File: src/rtl/time_keeper_if.sv
// Frame-in / time-out bundle between the SPI frame receiver, time_keeper and the VGA face renderer.
// The receiver side is the master; time_keeper is the slave.
interface time_keeper_if;
    logic       load;
    logic       header_in;
    logic [4:0] hour_in;
    logic [5:0] minute_in;
    logic [5:0] second_in;
    logic [3:0] month_in;
    logic [4:0] day_in;
    logic [4:0] year_in;

    logic [4:0] hour;
    logic       pm;
    logic [5:0] minute;
    logic [5:0] second;
    logic [3:0] month;
    logic [4:0] day;
    logic [4:0] year;
    logic       syncing;
    logic       valid;
    logic       tick;
    logic       load_err;

    modport master (
        output load, header_in, hour_in, minute_in, second_in, month_in, day_in, year_in,
        input  hour, pm, minute, second, month, day, year, syncing, valid, tick, load_err
    );

    modport slave (
        input  load, header_in, hour_in, minute_in, second_in, month_in, day_in, year_in,
        output hour, pm, minute, second, month, day, year, syncing, valid, tick, load_err
    );
endinterface

File: src/rtl/time_keeper.sv
// Free-running calendar clock (2000-2031), loaded from decoded sync frames, advanced by a 1 Hz prescaler.
// Loads take effect on the sampling edge; every output is a register so the time set is always consistent.
module time_keeper #(
    parameter int CLK_HZ = 40_000_000
) (
    input  logic          clk,
    input  logic          reset,
    time_keeper_if.slave  tk
);
    localparam int            PW   = (CLK_HZ > 1) ? $clog2(CLK_HZ) : 1;
    localparam logic [PW-1:0] TERM = PW'(CLK_HZ - 1);

    function automatic logic [4:0] days_in_month(input logic [3:0] m, input logic [4:0] y);
        case (m)
            4'd4, 4'd6, 4'd9, 4'd11: days_in_month = 5'd30;
            4'd2:                    days_in_month = (y[1:0] == 2'b00) ? 5'd29 : 5'd28;
            default:                 days_in_month = 5'd31;
        endcase
    endfunction

    logic [PW-1:0] presc;
    logic [4:0]    hour_q, day_q, year_q;
    logic          pm_q;
    logic [5:0]    min_q, sec_q;
    logic [3:0]    mon_q;
    logic          syncing_q, valid_q, tick_q, load_err_q;

    logic [4:0]    n_hour, n_day, n_year;
    logic          n_pm;
    logic [5:0]    n_min, n_sec;
    logic [3:0]    n_mon;

    logic          terminal;
    logic          fields_ok;
    logic          accept;

    assign terminal  = (presc == TERM);
    assign fields_ok = (tk.hour_in < 5'd24) && (tk.minute_in < 6'd60) && (tk.second_in < 6'd60)
                    && (tk.month_in != 4'd0) && (tk.month_in <= 4'd12)
                    && (tk.day_in != 5'd0) && (tk.day_in <= days_in_month(tk.month_in, tk.year_in));
    assign accept    = tk.load && !tk.header_in && fields_ok;

    // Hour is kept as 12-hour value plus pm flag, so 11 -> 0 toggles pm and pm 11 -> am 0 rolls the day.
    always_comb begin
        n_sec  = sec_q + 6'd1;
        n_min  = min_q;
        n_hour = hour_q;
        n_pm   = pm_q;
        n_day  = day_q;
        n_mon  = mon_q;
        n_year = year_q;
        if (sec_q == 6'd59) begin
            n_sec = 6'd0;
            n_min = min_q + 6'd1;
            if (min_q == 6'd59) begin
                n_min  = 6'd0;
                n_hour = hour_q + 5'd1;
                if (hour_q == 5'd11) begin
                    n_hour = 5'd0;
                    n_pm   = ~pm_q;
                    if (pm_q) begin
                        n_day = day_q + 5'd1;
                        if (day_q == days_in_month(mon_q, year_q)) begin
                            n_day = 5'd1;
                            n_mon = mon_q + 4'd1;
                            if (mon_q == 4'd12) begin
                                n_mon  = 4'd1;
                                n_year = year_q + 5'd1;
                            end
                        end
                    end
                end
            end
        end
    end

    always_ff @(posedge clk) begin
        if (reset) begin
            presc      <= '0;
            hour_q     <= 5'd0;
            pm_q       <= 1'b0;
            min_q      <= 6'd0;
            sec_q      <= 6'd0;
            mon_q      <= 4'd1;
            day_q      <= 5'd1;
            year_q     <= 5'd0;
            syncing_q  <= 1'b0;
            valid_q    <= 1'b0;
            tick_q     <= 1'b0;
            load_err_q <= 1'b0;
        end else begin
            tick_q     <= 1'b0;
            load_err_q <= 1'b0;
            if (accept) begin
                presc     <= '0;
                pm_q      <= (tk.hour_in >= 5'd12);
                hour_q    <= (tk.hour_in >= 5'd12) ? tk.hour_in - 5'd12 : tk.hour_in;
                min_q     <= tk.minute_in;
                sec_q     <= tk.second_in;
                mon_q     <= tk.month_in;
                day_q     <= tk.day_in;
                year_q    <= tk.year_in;
                syncing_q <= 1'b0;
                valid_q   <= 1'b1;
            end else begin
                if (tk.load) begin
                    syncing_q  <= tk.header_in;
                    load_err_q <= !tk.header_in;
                end
                if (terminal) begin
                    presc  <= '0;
                    tick_q <= 1'b1;
                    hour_q <= n_hour;
                    pm_q   <= n_pm;
                    min_q  <= n_min;
                    sec_q  <= n_sec;
                    mon_q  <= n_mon;
                    day_q  <= n_day;
                    year_q <= n_year;
                end else begin
                    presc <= presc + PW'(1);
                end
            end
        end
    end

    assign tk.hour     = hour_q;
    assign tk.pm       = pm_q;
    assign tk.minute   = min_q;
    assign tk.second   = sec_q;
    assign tk.month    = mon_q;
    assign tk.day      = day_q;
    assign tk.year     = year_q;
    assign tk.syncing  = syncing_q;
    assign tk.valid    = valid_q;
    assign tk.tick     = tick_q;
    assign tk.load_err = load_err_q;
endmodule

File: src/flat_wrapper.sv
// flat-port wrapper written by rule: the top's interface ports become plain ports
module time_keeper_flat 
#(
    parameter int CLK_HZ = 40_000_000
)
  (clk, reset, tk_load, tk_header_in, tk_hour_in, tk_minute_in, tk_second_in, tk_month_in, tk_day_in, tk_year_in, tk_hour, tk_pm, tk_minute, tk_second, tk_month, tk_day, tk_year, tk_syncing, tk_valid, tk_tick, tk_load_err);
  time_keeper_if tk_i ();
  input  logic clk;
  input  logic reset;
  input wire logic [$bits(tk_i.load)-1:0] tk_load;
  input wire logic [$bits(tk_i.header_in)-1:0] tk_header_in;
  input wire logic [$bits(tk_i.hour_in)-1:0] tk_hour_in;
  input wire logic [$bits(tk_i.minute_in)-1:0] tk_minute_in;
  input wire logic [$bits(tk_i.second_in)-1:0] tk_second_in;
  input wire logic [$bits(tk_i.month_in)-1:0] tk_month_in;
  input wire logic [$bits(tk_i.day_in)-1:0] tk_day_in;
  input wire logic [$bits(tk_i.year_in)-1:0] tk_year_in;
  output wire logic [$bits(tk_i.hour)-1:0] tk_hour;
  output wire logic [$bits(tk_i.pm)-1:0] tk_pm;
  output wire logic [$bits(tk_i.minute)-1:0] tk_minute;
  output wire logic [$bits(tk_i.second)-1:0] tk_second;
  output wire logic [$bits(tk_i.month)-1:0] tk_month;
  output wire logic [$bits(tk_i.day)-1:0] tk_day;
  output wire logic [$bits(tk_i.year)-1:0] tk_year;
  output wire logic [$bits(tk_i.syncing)-1:0] tk_syncing;
  output wire logic [$bits(tk_i.valid)-1:0] tk_valid;
  output wire logic [$bits(tk_i.tick)-1:0] tk_tick;
  output wire logic [$bits(tk_i.load_err)-1:0] tk_load_err;
  assign tk_i.load = tk_load;
  assign tk_i.header_in = tk_header_in;
  assign tk_i.hour_in = tk_hour_in;
  assign tk_i.minute_in = tk_minute_in;
  assign tk_i.second_in = tk_second_in;
  assign tk_i.month_in = tk_month_in;
  assign tk_i.day_in = tk_day_in;
  assign tk_i.year_in = tk_year_in;
  assign tk_hour = tk_i.hour;
  assign tk_pm = tk_i.pm;
  assign tk_minute = tk_i.minute;
  assign tk_second = tk_i.second;
  assign tk_month = tk_i.month;
  assign tk_day = tk_i.day;
  assign tk_year = tk_i.year;
  assign tk_syncing = tk_i.syncing;
  assign tk_valid = tk_i.valid;
  assign tk_tick = tk_i.tick;
  assign tk_load_err = tk_i.load_err;
  time_keeper #(.CLK_HZ(CLK_HZ)) u_core (.clk(clk), .reset(reset), .tk(tk_i));
endmodule
File: config.mk
export PLATFORM = ihp-sg13g2
export DESIGN_NAME = time_keeper_flat
export DESIGN_NICKNAME = d
export VERILOG_FILES = /design/src/rtl/time_keeper_if.sv /design/src/rtl/time_keeper.sv /design/src/flat_wrapper.sv
export SDC_FILE = /design/constraint.sdc
export NUM_CORES = 1
export LEC_CHECK = 0
export ABC_AREA = 1
export BUFFER_PORTS_ARGS = -buffer_cell sg13g2_buf_2
export CAP_MARGIN = 15
export CELL_PAD_IN_SITES_DETAIL_PLACEMENT = 0
export CELL_PAD_IN_SITES_GLOBAL_PLACEMENT = 1
export CORE_ASPECT_RATIO = 1.5
export CORE_MARGIN = 20
export CORE_UTILIZATION = 39
export CTS_CLUSTER_DIAMETER = 30
export CTS_CLUSTER_SIZE = 7
export DETAILED_ROUTE_END_ITERATION = 7
export GPL_TIMING_DRIVEN = 0
export MAX_ROUTING_LAYER = Metal4
export PLACE_DENSITY_LB_ADDON = 0.1
export SYNTH_ARGS = -nofsm -noshare
export SYNTH_HDL_FRONTEND = slang
export SYNTH_SLANG_ARGS = --single-unit
File: constraint.sdc
create_clock -name clk -period 1.6 [get_ports clk]
set_input_delay 0.24 -clock clk [delete_from_list [all_inputs] [get_ports clk]]
set_output_delay 0.24 -clock clk [all_outputs]
set_load 0.01 [all_outputs]
File: ihp-sg13g2_excerpts/config.mk
# Excerpt of ihp-sg13g2/config.mk
# A value set with ?= is a default, which the design's own settings replace.
export DONT_USE_CELLS += \
sg13g2_lgcp_1 \
sg13g2_sighold \
sg13g2_slgcp_1 \
sg13g2_dfrbp_2
export MIN_ROUTING_LAYER    ?= Metal2
export MAX_ROUTING_LAYER    ?= Metal5
File: ihp-sg13g2_excerpts/tech.lef
# Excerpt of ihp-sg13g2/lef/sg13g2_tech.lef
LAYER Metal1
  TYPE ROUTING ;
  DIRECTION HORIZONTAL ;
  PITCH 0.42 ;
  WIDTH 0.16 ;
END Metal1
LAYER Metal2
  TYPE ROUTING ;
  DIRECTION VERTICAL ;
  PITCH 0.48 ;
  WIDTH 0.20 ;
END Metal2
LAYER Metal3
  TYPE ROUTING ;
  DIRECTION HORIZONTAL ;
  PITCH 0.42 ;
  WIDTH 0.20 ;
END Metal3
LAYER Metal4
  TYPE ROUTING ;
  DIRECTION VERTICAL ;
  PITCH 0.48 ;
  WIDTH 0.20 ;
END Metal4
LAYER Metal5
  TYPE ROUTING ;
  DIRECTION HORIZONTAL ;
  PITCH 0.42 ;
  WIDTH 0.20 ;
END Metal5
# Excerpt of ihp-sg13g2/lef/sg13g2_stdcell.lef
SITE CoreSite
  CLASS CORE ;
  SIZE 0.48 BY 3.78 ;
END CoreSite
File: ihp-sg13g2_excerpts/setRC.tcl
# Excerpt of ihp-sg13g2/setRC.tcl
# Resistance in kohm and capacitance in pF, per um of wire. Final timing uses extracted values instead.
set_layer_rc -layer Metal2 -resistance 2.53519E-03 -capacitance 1.69121E-04
set_layer_rc -layer Metal3 -resistance 1.54329E-03 -capacitance 1.82832E-04
set_layer_rc -layer Metal4 -resistance 6.31424E-04 -capacitance 1.66454E-04
set_layer_rc -layer Metal5 -resistance 6.84051E-04 -capacitance 8.57431E-05
set_wire_rc -signal -resistance 2.07259E-03 -capacitance 1.73072E-04
set_wire_rc -clock -resistance 2.48603E-03 -capacitance 1.44812E-04
File: ihp-sg13g2_excerpts/cells.lib
/* An excerpt, not the whole library; the values are those that the flow read. Cells: for some kinds
   of gate, the type with the most instances after synthesis of run 1. Some cells of the worst setup
   path after layout of run 1 are included. Delay tables are given for some arcs of that path, cut
   to the rows and columns near its slews and loads. Other cells, attributes and tables are omitted.
   */
/* ihp-sg13g2/lib/sg13g2_stdcell_typ_1p20V_25C.lib */
library (sg13g2_stdcell_typ_1p20V_25C) {
  delay_model : table_lookup;
  capacitive_load_unit (1,pf);
  leakage_power_unit : "1pW";
  time_unit : "1ns";
  voltage_unit : "1V";
  input_threshold_pct_fall : 50;
  input_threshold_pct_rise : 50;
  nom_temperature : 25;
  nom_voltage : 1.2;
  output_threshold_pct_fall : 50;
  output_threshold_pct_rise : 50;
  slew_lower_threshold_pct_fall : 20;
  slew_lower_threshold_pct_rise : 20;
  slew_upper_threshold_pct_fall : 80;
  slew_upper_threshold_pct_rise : 80;
  operating_conditions (sg13g2_stdcell_typ_1p20V_25C) {
    process : 1;
    temperature : 25;
    voltage : 1.2;
  }
  lu_table_template (TIMING_DELAY_7x7ds1) {
    variable_1 : input_net_transition;
    variable_2 : total_output_net_capacitance;
  }
  cell (sg13g2_buf_8) {
    area : 23.5872;
    pin (X) {
      direction : "output";
      function : "A";
      timing () {
        related_pin : "A";
        timing_sense : positive_unate;
        timing_type : combinational;
        cell_rise (TIMING_DELAY_7x7ds1) {
          index_1 ("0.0966, 0.174");
          index_2 ("0.001, 0.1872");
          values ( \
            "0.0936785, 0.167695", \
            "0.118276, 0.194256" \
          );
        }
      }
    }
    pin (A) {
      direction : "input";
      capacitance : 0.00856578;
    }
  }
  cell (sg13g2_dfrbpq_1) {
    area : 48.9888;
    cell_leakage_power : 510.516;
    pin (Q) {
      direction : "output";
      function : "IQ";
    }
    pin (CLK) {
      direction : "input";
      capacitance : 0.00276968;
    }
    pin (D) {
      direction : "input";
      capacitance : 0.00141962;
    }
    pin (RESET_B) {
      direction : "input";
      capacitance : 0.00508666;
    }
    ff (IQ,IQN) {
      clear : "RESET_B'";
      clocked_on : "CLK";
      next_state : "D";
    }
  }
  cell (sg13g2_dfrbpq_2) {
    area : 50.8032;
    pin (Q) {
      direction : "output";
      function : "IQ";
      timing () {
        related_pin : "CLK";
        timing_sense : non_unate;
        timing_type : rising_edge;
        cell_rise (TIMING_DELAY_7x7ds1) {
          index_1 ("0.0186, 0.0966");
          index_2 ("0.001, 0.0468, 0.078");
          values ( \
            "0.167479, 0.239245, 0.282804", \
            "0.205028, 0.276785, 0.320311" \
          );
        }
      }
    }
    pin (CLK) {
      direction : "input";
      capacitance : 0.00277906;
    }
    pin (D) {
      direction : "input";
      capacitance : 0.00142328;
    }
    pin (RESET_B) {
      direction : "input";
      capacitance : 0.00513072;
    }
    ff (IQ,IQN) {
      clear : "RESET_B'";
      clocked_on : "CLK";
      next_state : "D";
    }
  }
  cell (sg13g2_inv_1) {
    area : 5.4432;
    cell_leakage_power : 63.0032;
    pin (Y) {
      direction : "output";
      function : "!(A)";
    }
    pin (A) {
      direction : "input";
      capacitance : 0.00286745;
    }
  }
  cell (sg13g2_inv_4) {
    area : 10.8864;
    pin (Y) {
      direction : "output";
      function : "!(A)";
      timing () {
        related_pin : "A";
        timing_sense : negative_unate;
        timing_type : combinational;
        cell_fall (TIMING_DELAY_7x7ds1) {
          index_1 ("0.0186, 0.0966, 0.174");
          index_2 ("0.001, 0.0936, 0.156");
          values ( \
            "0.0162646, 0.0721143, 0.106943", \
            "0.0319803, 0.117677, 0.155566", \
            "0.0399339, 0.151627, 0.196367" \
          );
        }
      }
    }
    pin (A) {
      direction : "input";
      capacitance : 0.0112211;
    }
  }
  cell (sg13g2_nand2_1) {
    area : 7.2576;
    cell_leakage_power : 81.2456;
    pin (Y) {
      direction : "output";
      function : "!(A*B)";
    }
    pin (A) {
      direction : "input";
      capacitance : 0.00288593;
    }
    pin (B) {
      direction : "input";
      capacitance : 0.00297812;
    }
  }
  cell (sg13g2_nand4_1) {
    area : 10.8864;
    pin (Y) {
      direction : "output";
      function : "!(A*B*C*D)";
      timing () {
        related_pin : "A";
        timing_sense : negative_unate;
        timing_type : combinational;
        cell_fall (TIMING_DELAY_7x7ds1) {
          index_1 ("0.0186, 0.0966, 0.174");
          index_2 ("0.001, 0.0234, 0.039");
          values ( \
            "0.0571422, 0.23621, 0.358715", \
            "0.0832838, 0.269501, 0.392465", \
            "0.101703, 0.302745, 0.426483" \
          );
        }
      }
    }
    pin (A) {
      direction : "input";
      capacitance : 0.00287103;
    }
    pin (B) {
      direction : "input";
      capacitance : 0.00301034;
    }
    pin (C) {
      direction : "input";
      capacitance : 0.00302907;
    }
    pin (D) {
      direction : "input";
      capacitance : 0.00299934;
    }
  }
  cell (sg13g2_nor2_1) {
    area : 7.2576;
    cell_leakage_power : 82.9235;
    pin (Y) {
      direction : "output";
      function : "!(A+B)";
    }
    pin (A) {
      direction : "input";
      capacitance : 0.00304068;
    }
    pin (B) {
      direction : "input";
      capacitance : 0.00291906;
    }
  }
  cell (sg13g2_nor3_2) {
    area : 16.3296;
    pin (Y) {
      direction : "output";
      function : "!(A+B+C)";
      timing () {
        related_pin : "C";
        timing_sense : negative_unate;
        timing_type : combinational;
        cell_rise (TIMING_DELAY_7x7ds1) {
          index_1 ("0.0186, 0.0966, 0.174, 0.3294");
          index_2 ("0.001, 0.0468, 0.078");
          values ( \
            "0.0462979, 0.253526, 0.390759", \
            "0.0695274, 0.282839, 0.420789", \
            "0.0837911, 0.313448, 0.451341", \
            "0.103388, 0.372808, 0.514885" \
          );
        }
      }
    }
    pin (A) {
      direction : "input";
      capacitance : 0.00575969;
    }
    pin (B) {
      direction : "input";
      capacitance : 0.0057518;
    }
    pin (C) {
      direction : "input";
      capacitance : 0.00557185;
    }
  }
}
Cells and area after synthesis of run 1, for the excerpt's cell types
{"lib_cell": "nor2_1", "count": 89, "total_area_um2": 645.9}
{"lib_cell": "dfrbpq_1", "count": 62, "total_area_um2": 3037.3}
{"lib_cell": "inv_1", "count": 61, "total_area_um2": 332.0}
{"lib_cell": "nand2_1", "count": 50, "total_area_um2": 362.9}
{"lib_cell": "nand4_1", "count": 14, "total_area_um2": 152.4}
{"lib_cell": "nor3_2", "count": 5, "total_area_um2": 81.6}
{"lib_cell": "types not in the excerpt (21)", "count": 190, "total_area_um2": 1857.5}
{"lib_cell": "total", "count": 471, "total_area_um2": 6469.7}

Worst setup path after layout of run 1, arc by arc
With extracted wires. A load is pins plus wire; the timer also models wire resistance, so a delay can differ from the table's value at that load.
{"block": "layout_launch", "kind": "reg-to-reg", "launch_clock_arrival_ns": 0.2937}
{"lib_cell": "dfrbpq_2", "arc": "CLK->Q", "edges": "rise->rise", "input_wire_delay_ns": 0.0000, "input_slew_ns": 0.0262, "fanout": 3, "load_pF": 0.0132, "cell_delay_ns": 0.1902, "out_arrival_ns": 0.4840}
{"lib_cell": "nand3_1", "arc": "C->Y", "edges": "rise->fall", "input_wire_delay_ns": 0.0002, "input_slew_ns": 0.0404, "fanout": 2, "load_pF": 0.0124, "cell_delay_ns": 0.1342, "out_arrival_ns": 0.6184}
{"lib_cell": "nor3_2", "arc": "C->Y", "edges": "fall->rise", "input_wire_delay_ns": 0.0002, "input_slew_ns": 0.1239, "fanout": 2, "load_pF": 0.0124, "cell_delay_ns": 0.1292, "out_arrival_ns": 0.7478}
{"lib_cell": "buf_8", "arc": "A->X", "edges": "rise->rise", "input_wire_delay_ns": 0.0001, "input_slew_ns": 0.1222, "fanout": 2, "load_pF": 0.0101, "cell_delay_ns": 0.1054, "out_arrival_ns": 0.8533}
{"lib_cell": "nand4_1", "arc": "A->Y", "edges": "rise->fall", "input_wire_delay_ns": 0.0002, "input_slew_ns": 0.0238, "fanout": 2, "load_pF": 0.0116, "cell_delay_ns": 0.1435, "out_arrival_ns": 0.9970}
{"lib_cell": "nor3_2", "arc": "C->Y", "edges": "fall->rise", "input_wire_delay_ns": 0.0002, "input_slew_ns": 0.1631, "fanout": 2, "load_pF": 0.0110, "cell_delay_ns": 0.1314, "out_arrival_ns": 1.1286}
{"lib_cell": "nand4_1", "arc": "A->Y", "edges": "rise->fall", "input_wire_delay_ns": 0.0002, "input_slew_ns": 0.1199, "fanout": 1, "load_pF": 0.0039, "cell_delay_ns": 0.1135, "out_arrival_ns": 1.2424}
{"lib_cell": "buf_2", "arc": "A->X", "edges": "fall->fall", "input_wire_delay_ns": 0.0000, "input_slew_ns": 0.0933, "fanout": 2, "load_pF": 0.0120, "cell_delay_ns": 0.1107, "out_arrival_ns": 1.3531}
{"lib_cell": "nor3_2", "arc": "C->Y", "edges": "fall->rise", "input_wire_delay_ns": 0.0003, "input_slew_ns": 0.0326, "fanout": 2, "load_pF": 0.0086, "cell_delay_ns": 0.0850, "out_arrival_ns": 1.4384}
{"lib_cell": "buf_2", "arc": "A->X", "edges": "rise->rise", "input_wire_delay_ns": 0.0001, "input_slew_ns": 0.0887, "fanout": 1, "load_pF": 0.0145, "cell_delay_ns": 0.1105, "out_arrival_ns": 1.5490}
{"lib_cell": "inv_4", "arc": "A->Y", "edges": "rise->fall", "input_wire_delay_ns": 0.0002, "input_slew_ns": 0.0420, "fanout": 3, "load_pF": 0.0219, "cell_delay_ns": 0.0356, "out_arrival_ns": 1.5848}
{"lib_cell": "nor2_2", "arc": "B->Y", "edges": "fall->rise", "input_wire_delay_ns": 0.0001, "input_slew_ns": 0.0259, "fanout": 2, "load_pF": 0.0159, "cell_delay_ns": 0.0792, "out_arrival_ns": 1.6641}
{"lib_cell": "nor2_2", "arc": "B->Y", "edges": "rise->fall", "input_wire_delay_ns": 0.0001, "input_slew_ns": 0.0919, "fanout": 1, "load_pF": 0.0062, "cell_delay_ns": 0.0485, "out_arrival_ns": 1.7126}
{"lib_cell": "nor3_2", "arc": "C->Y", "edges": "fall->rise", "input_wire_delay_ns": 0.0000, "input_slew_ns": 0.0323, "fanout": 1, "load_pF": 0.0048, "cell_delay_ns": 0.0677, "out_arrival_ns": 1.7804}
{"block": "layout_path_end", "arrival_time_ns": 1.7804, "required_ns": 1.7641, "setup_slack_ns": -0.0163}

==> impl_metrics.ini, run 1 <==
[place]
buffer_ports.inserted = 69
placement.setup.worst_slack_ns = -0.859
gp_congestion = 0.650
detailed_place_hpwl_mm = 12.1
place_area_um2 = 7640

[die]
die_width_um = 145
taps = 0
core_um2 = 16200
core.rowCount = 41
initial_utilization_pct = 39.9
ios = 71
die-height_um = 198
die_area_um2 = 28700

[sta]
min_period_ns = 1.62
pnr_worst_setup_slack_ns = -0.0163
fanout_violations = 1
clock_skew_ns = 0.00464
finalSetupViolations = 3
max-slew-margin-rel_pct = 90.2
f_max_mhz = 619
unrepaired_setup_endpoints_after_global_routing = true
worst_pin_slew_ns = 0.245
timing.final.hold_violations = 0
timing.final.crit_share_pct = 101
final_max_slew_viol_count = 0

[worst_setup_path]
timing.reg2reg.worst_path_depth = 13
worstPathMaxFanout = 3
setup.worst_path.start_class = flip-flop
worstSetupEndpointType = flip-flop
worst-endpoint-required_ns = 1.76
worstSetupPathType = reg -> reg
worst-endpoint-arrival_ns = 1.78

[detailed_routing]
drtIter0Drc = 200
routed_via_density = 5.34
wl_per_cell_um = 22.7
antenna_left = 0
via_count = 3661
route.detailed.drc = 0
routed_wl_mm = 15.6
drt_first_pass_iters = 4

[global_route]
grt_start_max_net_pins = 17
vias_in_the_first_global_route = 3624
grt_first_pass_wirelength_mm = 23.5
overflow_after_grt = 0
grtUsageTotal_pct = 10.5
number_of_antenna_violations_at_the_first_check_in_global_routing = 0

[layout]
layout-drive-gt1-share_pct = 24.6
final_cell_area_um2 = 9170
fin_nets = 708
diodes = 0
area_growth_pct = 41.8
finish.utilization_pct = 56.6

[synth]
yosys_warnings = 1
post_synth_most_frequent_cells = 89 x nor2_1, 62 x dfrbpq_1, 61 x inv_1
post-synth-top-area-cell = dfrbpq_1
synth.yosys.seq_area_share_pct = 46.9
avgSynthCellArea_um2 = 13.7
yosysTopAreaCellShare_pct = 46.9
synthesis.instances = 471
yosys.cell_types.count = 27
synth_most_common_cell = nor2_1
syn_area_um2 = 6470
synth_flop_cell = dfrbpq_1
cells_taking_the_most_area_after_synthesis = dfrbpq_1 47%, nor2_1 10%, nand2_1 5.6%, nor3_1 5.5%, a21oi_1 5.2%
ys_ff_latch = 62

[clock_tree]
cts.path.max_buffers = 2
cts_hold_buffers = 0
cts_made_buffers = 17
cts_num_sinks = 62
insertion_delay_ns = 0.30
cts_tree = built
cts-root-buf = buf_8
clock_tree.htree_level_count = 4
clock_pin_slew_of_the_registers_on_the_worst_case_setup_and_hold_paths_ns = 0.03

[min_path]
min_path_cells = 3
hold_path_class = in -> reg

[power]
power.static_leakage_nw = 486
p_per_area_nw_per_um2 = 502
irDropWorstVdd_mv = 4.23
power_after_layout_mw = 4.61

[run]
cap_viol_max_count = 0

[status]
failed_checks = fanout limit, setup timing
run_status = complete, but fails checks
==> metrics by stage <==
stage | setup TNS, ns | hold WS (ns) | std cells
after global routing | -3.42 | 0.136 | 686
after detailed placement | -38.71 | 0.259 | 614
after global placement | -27.41 | 0.260 | 601
final | -0.0214 | 0.138 | 686
after floorplan | 0 | 0.247 | 532
after CTS | -1.87 | 0.122 | 672
==> routing by layer <==
metal	wire [µm]	track usage, %	part of all wire (%)	vias up
Metal4	681	0.536	4.4	0
Metal5	0	-	0	-
Metal2	9310	21.6	60	1592
Metal3	5580	9.60	36	93
Metal1	-	-	-	1976
==> cells in the final DEF, fill, tap and decap left out, types with 14 or more instances in the layout <==
master / n
dfrbpq_1: 60
buf_16: 16
a21oi_1: 33
nor3_1: 33
buf_1: 45
buf_2: 86
inv_1: 59
o21ai_1: 30
tiehi: 62
nor2_1: 68
nand2_1: 49
nand4_1: 14
nor2_2: 21
==> cell families after synthesis <==
| kind of cell | share of synthesized area, % |
|---|---|
| flops | 46.9 |
| buf+inv | 6.65 |
| simple gates | 30.2 |
| other cells | 0.112 |
| xor+xnor | 3.14 |
| compound gates | 12.9 |
==> final cells by class <==
cell class / count / area (µm²)
inverters: 61 / 343
clock inverters: 2 / 10.9
repair buffers: 123 / 1220
plain buffers: 12 / 112
tie cells: 62 / 450
clock buffers: 30 / 844
flip-flops and latches: 62 / 3040
fillers: 956 / 7050
multi-input cells: 334 / 3150
==> power breakdown <==
part | total (mW) | switching, mW | internal, mW
sequential | 2.16 | 0.0197 | 2.14
combinational | 0.262 | 0.155 | 0.107
clock | 2.19 | 0.600 | 1.59
==> final timing paths <==
path	start	endpoint	slack, ns
worst max-delay path	u_core.presc[1]$_SDFF_PP0_	u_core.presc[23]$_SDFF_PP0_	-0.02
worst min-delay path	tk_load	u_core.tk.syncing$_SDFFE_PP0P_	0.14
worst max register to register	u_core.presc[1]$_SDFF_PP0_	u_core.presc[23]$_SDFF_PP0_	-0.02
worst min register to register	u_core.tk.valid$_SDFFE_PP0P_	u_core.tk.valid$_SDFFE_PP0P_	0.30
==> sequential cells by signal, summed over array words and instances, names as in the netlist, 4 cells and up <==
name	count
u_core.presc	26
u_core.tk.minute	6
u_core.tk.second	6
u_core.tk.day	5
u_core.tk.hour	5
u_core.tk.year	5
u_core.tk.month	4
==> timing repair <==
item                                    CTS  global route
setup buffers                            26            16
endpoints found under the setup margin   56            59
pin swaps                                15            16
hold endpoints to repair                  0             0
gates resized for setup                  42            45
==> worst max-delay path, stage by stage (launching register included) <==
cell,delay (ns)
dfrbpq_2,0.19
nand3_1,0.13
nor3_2,0.13
buf_8,0.11
nand4_1,0.14
nor3_2,0.13
nand4_1,0.11
buf_2,0.11
nor3_2,0.09
buf_2,0.11
inv_4,0.04
nor2_2,0.08
nor2_2,0.05
nor3_2,0.07
Note: power is estimated with default switching activity, not from simulation.
==> inputs of run 2 (changes only) <==
--- a/config.mk
+++ b/config.mk
@@ -6,16 +6,16 @@
 export NUM_CORES = 1
 export LEC_CHECK = 0
 export ABC_AREA = 1
-export BUFFER_PORTS_ARGS = -buffer_cell sg13g2_buf_2
 export CAP_MARGIN = 15
 export CELL_PAD_IN_SITES_DETAIL_PLACEMENT = 0
 export CELL_PAD_IN_SITES_GLOBAL_PLACEMENT = 1
 export CORE_ASPECT_RATIO = 1.5
 export CORE_MARGIN = 20
-export CORE_UTILIZATION = 39
+export CORE_UTILIZATION = 43
 export CTS_CLUSTER_DIAMETER = 30
 export CTS_CLUSTER_SIZE = 7
 export DETAILED_ROUTE_END_ITERATION = 7
+export DONT_BUFFER_PORTS = 1
 export GPL_TIMING_DRIVEN = 0
 export MAX_ROUTING_LAYER = Metal4
 export PLACE_DENSITY_LB_ADDON = 0.1
==> run 2 against run 1 <==
The run still ends with fanout limit, setup timing unresolved; clock-buffer cell count did not move; clock power hardly changed; utilization increased by 1.6 points; non-clock buffer count is 52 lower; critical path type unchanged; largest cell class unchanged.
==> impl_metrics.ini, run 2 (same netlist as run 1, synthesis figures left out) <==
[worst_setup_path]
worstSetupPathType = reg -> reg
worst-endpoint-arrival_ns = 1.79
slowest_delay_ns = 0.18
reg2reg_from = u_core.presc[1]$_SDFF_PP0_
setup.worst_path.start_class = flip-flop
critical_path_buf_inv_count = 4
worst-endpoint-required_ns = 1.76
worstSetupEndpoint = u_core.tk.month[0]$_SDFFE_PP1P_
timing.reg2reg.worst_path_depth = 14
r2r_setup_slack_ns = -0.03
slowest_stage = dfrbpq_2
regToRegEndpoint = u_core.tk.month[0]$_SDFFE_PP1P_
worstSetupEndpointType = flip-flop
timing.critical_path.cells = nand3_1 -> nor3_2 -> buf_2 -> nand4_1 -> buf_2 -> nor3_2 -> a21oi_2 -> buf_1 -> buf_8 -> nor2_2 -> nand2b_1 -> nor2_2 -> a21oi_1 -> o21ai_1
worst_setup_path_startpoint = u_core.presc[1]$_SDFF_PP0_
worst_path_dominant_cell_family = simple AND/OR/NAND/NOR gates
worstPathMaxFanout = 4
timing.critical_path.depth = 14

[layout]
area_growth_pct = 32.4
final-seq-area_um2 = 3040
finalNonFillerCells = 634
most-common-layout-cells = 78 x nor2_1, 68 x buf_1, 62 x tiehi
final_cell_area_um2 = 8570
fin_nets = 656
fillerInstances = 850
largest_register_ff_count = 26
diodes = 0
top_register = u_core.presc
layout_commonest_cell = nor2_1
layout-drive-gt1-share_pct = 12.9
multi_input_area_um2 = 3090

[clock_tree]
cts_tree = built
clock_pin_slew_of_the_registers_on_the_worst_case_setup_and_hold_paths_ns = 0.03
cts_num_sinks = 62
insertion_delay_ns = 0.29
cts_made_buffers = 17
cts_hold_buffers = 0
cts.path.max_buffers = 2
cts-root-buf = buf_8
clock_tree.htree_level_count = 4

[sta]
hold-worst-slack_ns = 0.0705
final_max_slew_viol_count = 0
unrepaired_setup_endpoints_after_global_routing = true
timing.final.hold_violations = 0
f_max_mhz = 612
min_period_ns = 1.63
max-slew-margin-rel_pct = 89.2
finalSetupViolations = 13
fanout_violations = 1
worst_pin_slew_ns = 0.271
timing.final.crit_share_pct = 102
pnr_worst_setup_slack_ns = -0.0345
clock_skew_ns = 0.00336

[die]
die_area_um2 = 26700
core.rowCount = 39
ios = 71
taps = 0
die-height_um = 190
core_um2 = 14700
die_width_um = 140
initial_utilization_pct = 44.0

[global_route]
overflow_after_grt = 0
vias_in_the_first_global_route = 3418
number_of_antenna_violations_at_the_first_check_in_global_routing = 0
grtUsageTotal_pct = 11.4
grt_start_max_net_pins = 17
grt_first_pass_wirelength_mm = 23.5

[detailed_routing]
via_count = 3527
wl_per_cell_um = 23.9
route.detailed.drc = 0
drtIter0Drc = 177
routed_wl_mm = 15.1
antenna_left = 0
routed_via_density = 5.56
drt_first_pass_iters = 4

[place]
detailed_place_hpwl_mm = 11.6
gp_congestion = 0.646
numPlacedInstances = 545
place_area_um2 = 7010
placement.setup.worst_slack_ns = -0.849
buffer_ports.inserted = 0

[status]
failed_checks = fanout limit, setup timing
run_status = complete, but fails checks

[power]
power_after_layout_mw = 4.56
p_per_area_nw_per_um2 = 533
power.static_leakage_nw = 423
irDropWorstVdd_mv = 3.84

[run]
cap_viol_max_count = 0

[min_path]
hold_path_class = in -> reg
==> run 2: cell count changes in the layout (fill, tap and decap cells not counted), sizes merged <==
cell,change
buf,-52
==> run 2: cell type report <==
class,count,area share [%]
Buffer,12,1.55
Clock inverter,2,0.127
Inverter,61,4.05
Tie cell,62,5.25
Sequential cell,62,35.5
Multi-Input combinational cell,334,36.1
Clock buffer,30,9.85
Timing Repair Buffer,71,7.58
==> run 2: repair_timing <==
action,4_1_cts,5_1_grt
endpoints found under the hold margin,0,0
setup buffers,69,9
resized for setup,48,20
setup endpoints to repair,60,58
pin swaps,17,15
==> run 2: how the worst min path moves through the flow <==
stage                                          start                             end  slack, ns  cells past startpoint
after global placement    u_core.presc[0]$_SDFF_PP0_      u_core.presc[0]$_SDFF_PP0_       0.26                      1
after floorplan           u_core.presc[0]$_SDFF_PP0_      u_core.presc[0]$_SDFF_PP0_       0.25                      1
after CTS                                    tk_load  u_core.tk.syncing$_SDFFE_PP0P_       0.05                      2
after global routing                         tk_load  u_core.tk.syncing$_SDFFE_PP0P_       0.06                      2
final                                        tk_load  u_core.tk.syncing$_SDFFE_PP0P_       0.07                      2
after detailed placement  u_core.presc[0]$_SDFF_PP0_      u_core.presc[0]$_SDFF_PP0_       0.26                      1
==> run 2: report_power, final <==
group          switching [mW]  internal (mW)  total [mW]
clock network           0.608           1.59        2.20
registers              0.0284           2.14        2.16
logic                   0.127         0.0776       0.204
==> run 2: worst reg2reg max path: cells and delay by family (launching register included) <==
family          cells  stage delay (ns)
compound gates      3             0.23
buf+inv             4             0.41
flops               1             0.18
simple gates        7             0.66
==> run 2: routing by layer <==
layer	track usage, %	routed length [µm]	vias up
Metal1	-	-	1875
Metal3	10.9	5540	96
Metal5	-	0	-
Metal4	0	650	0
Metal2	23.3	8930	1556
==> run 2: per-stage QoR <==
step,setup TNS (ns),util (%)
2_1_floorplan,0,-
3_3_place_gp,-26.37,47.0
3_5_place_dp,-35.90,47.6
4_1_cts,-1.32,57.5
5_1_grt,-4.05,58.2
6_report,-0.258,58.2
==> inputs of run 3 (changes only) <==
==> constraint.sdc (replaced) <==
create_clock -name clk -period 1.5 [get_ports clk]
set_input_delay 0.225 -clock clk [delete_from_list [all_inputs] [get_ports clk]]
set_output_delay 0.225 -clock clk [all_outputs]
set_load 0.01 [all_outputs]
==> run 3 against run 2 <==
The run still ends with fanout limit, setup timing unresolved; via count rose by 0.23%; combinational power rose by 29%; sequential share of layout area decreased by 1.5 points; final cell count down 0.63%; largest cell class unchanged; clock skew grew 0.0072 ns; total power increased by 7.6%; utilization grew 2.6 points; highest routed layer unchanged.
==> impl_metrics.ini, run 3 (same netlist as run 1, synthesis figures left out) <==
[layout]
diodes = 0
area_growth_pct = 38.4
top_register = u_core.presc
most-common-layout-cells = 67 x nor2_1, 62 x tiehi, 60 x dfrbpq_1
layout_commonest_cell = nor2_1
fillerInstances = 834
finish.utilization_pct = 60.8
largest_register_ff_count = 26
fin_nets = 652
final_cell_area_um2 = 8950
layout-drive-gt1-share_pct = 18.6

[clock_tree]
cts_hold_buffers = 0
clock_tree.htree_level_count = 4
cts_num_sinks = 62
cts_tree = built
insertion_delay_ns = 0.30
cts-root-buf = buf_8
cts_made_buffers = 17
clock_pin_slew_of_the_registers_on_the_worst_case_setup_and_hold_paths_ns = 0.03
cts.path.max_buffers = 2

[die]
taps = 0
die_area_um2 = 26700
die_width_um = 140
initial_utilization_pct = 44.0
die-height_um = 190
core_um2 = 14700
core.rowCount = 39
ios = 71

[status]
run_status = complete, but fails checks
failed_checks = fanout limit, setup timing

[global_route]
vias_in_the_first_global_route = 3387
number_of_antenna_violations_at_the_first_check_in_global_routing = 0
grt_first_pass_wirelength_mm = 23.1
grt_start_max_net_pins = 17
overflow_after_grt = 0
grtUsageTotal_pct = 11.3

[detailed_routing]
wl_per_cell_um = 24.8
routed_wl_mm = 15.6
routed_via_density = 5.61
route.detailed.drc = 0
antenna_left = 0
via_count = 3535
drtIter0Drc = 191
drt_first_pass_iters = 4

[sta]
unrepaired_setup_endpoints_after_global_routing = true
max-slew-margin-rel_pct = 89.5
worst_pin_slew_ns = 0.264
timing.final.crit_share_pct = 119
f_max_mhz = 560
final_max_slew_viol_count = 0
fanout_violations = 1
min_period_ns = 1.79
clock_skew_ns = 0.0105
pnr_worst_setup_slack_ns = -0.287
timing.final.hold_violations = 0
finalSetupViolations = 41

[place]
place_area_um2 = 7030
buffer_ports.inserted = 0
gp_congestion = 0.644
detailed_place_hpwl_mm = 11.8

[min_path]
hold_path_class = in -> reg

[worst_setup_path]
worstSetupPathType = reg -> reg
setup.worst_path.start_class = flip-flop
worst-endpoint-arrival_ns = 1.96
worst-endpoint-required_ns = 1.68
worstPathMaxFanout = 5
worstSetupEndpointType = flip-flop

[power]
p_per_area_nw_per_um2 = 548
power.static_leakage_nw = 405
irDropWorstVdd_mv = 8.70

[run]
cap_viol_max_count = 0
run 3: changes by cell type in the layout (fill, tap and decap cells not counted), moves of 3 or more:
cell,previous run,this run
nor3_1,34,17
nor3_2,10,27
nor2_1,78,67
nor2_2,11,22
buf_1,68,59
buf_8,8,14
buf_2,16,11
buf_16,16,20
a21oi_1,36,33
a21oi_2,2,5
run 3: power by group:
group          total [mW]  switching, mW  internal (mW)
combinational       0.264          0.149          0.115
sequential           2.31         0.0314           2.28
clock                2.34          0.643           1.69
run 3: routing by layer:
layer | vias to the layer above | GRT usage, % | routed length (µm) | part of all wire (%)
Metal1 | 1869 | - | - | -
Metal2 | 1598 | 23.3 | 9720 | 62
Metal3 | 68 | 10.7 | 5640 | 36
Metal4 | 0 | 0 | 241 | 1.5
Metal5 | - | - | 0 | 0
run 3: stage by stage:
stage | std cells | hold slack [ns] | setup TNS (ns) | power (mW) | setup slack, ns
2_1_floorplan | 532 | 0.247 | -1.16 | 2.45 | -0.0993
3_3_place_gp | 532 | 0.259 | -29.16 | 2.50 | -0.678
3_5_place_dp | 545 | 0.263 | -39.23 | 2.51 | -0.921
4_1_cts | 613 | 0.0431 | -6.11 | 4.91 | -0.277
5_1_grt | 630 | 0.0446 | -12.24 | 5.06 | -0.424
6_report | 630 | 0.0614 | -5.95 | 4.91 | -0.287
run 3: final cells by class:
cell class | instances | area [µm²] | share of cell area (%)
Multi-Input combinational cell | 334 | 3270 | 36.5
Sequential cell | 62 | 3040 | 34.0
Clock buffer | 30 | 844 | 9.42
Timing Repair Buffer | 68 | 840 | 9.38
Tie cell | 62 | 450 | 5.03
Inverter | 61 | 347 | 3.87
Buffer | 11 | 154 | 1.72
Clock inverter | 2 | 10.9 | 0.122
run 3: path summary, 6_finish.rpt:
path,depth (start not counted),startpoint,end,slack (ns)
worst max register to register,15,u_core.presc[1]$_SDFF_PP0_,u_core.tk.month[1]$_SDFFE_PP0P_,-0.29
worst min register to register,2,u_core.presc[13]$_SDFF_PP0_,u_core.presc[13]$_SDFF_PP0_,0.31
worst min-delay path,2,tk_load,u_core.tk.syncing$_SDFFE_PP0P_,0.06
worst max-delay path,15,u_core.presc[1]$_SDFF_PP0_,u_core.tk.month[1]$_SDFFE_PP0P_,-0.29
run 3: worst max-delay path, cell delays in order (launching register included):
cell and delay (ns):
dfrbpq_2 0.19, nand3_1 0.16, nor3_2 0.15, buf_8 0.11, nand4_1 0.10, buf_2 0.11, buf_2 0.08, nor3_2 0.10
a21oi_2 0.11, nor3_2 0.13, nand2_2 0.12, buf_4 0.11, buf_8 0.07, nor2_2 0.04, a21oi_1 0.04, nor2_1 0.05
run 3: timing repair:
action	CTS	global route
endpoints found under the hold margin	0	0
pin swaps	20	23
setup endpoints to repair	61	60
setup buffers	38	26
gates resized for setup	57	55
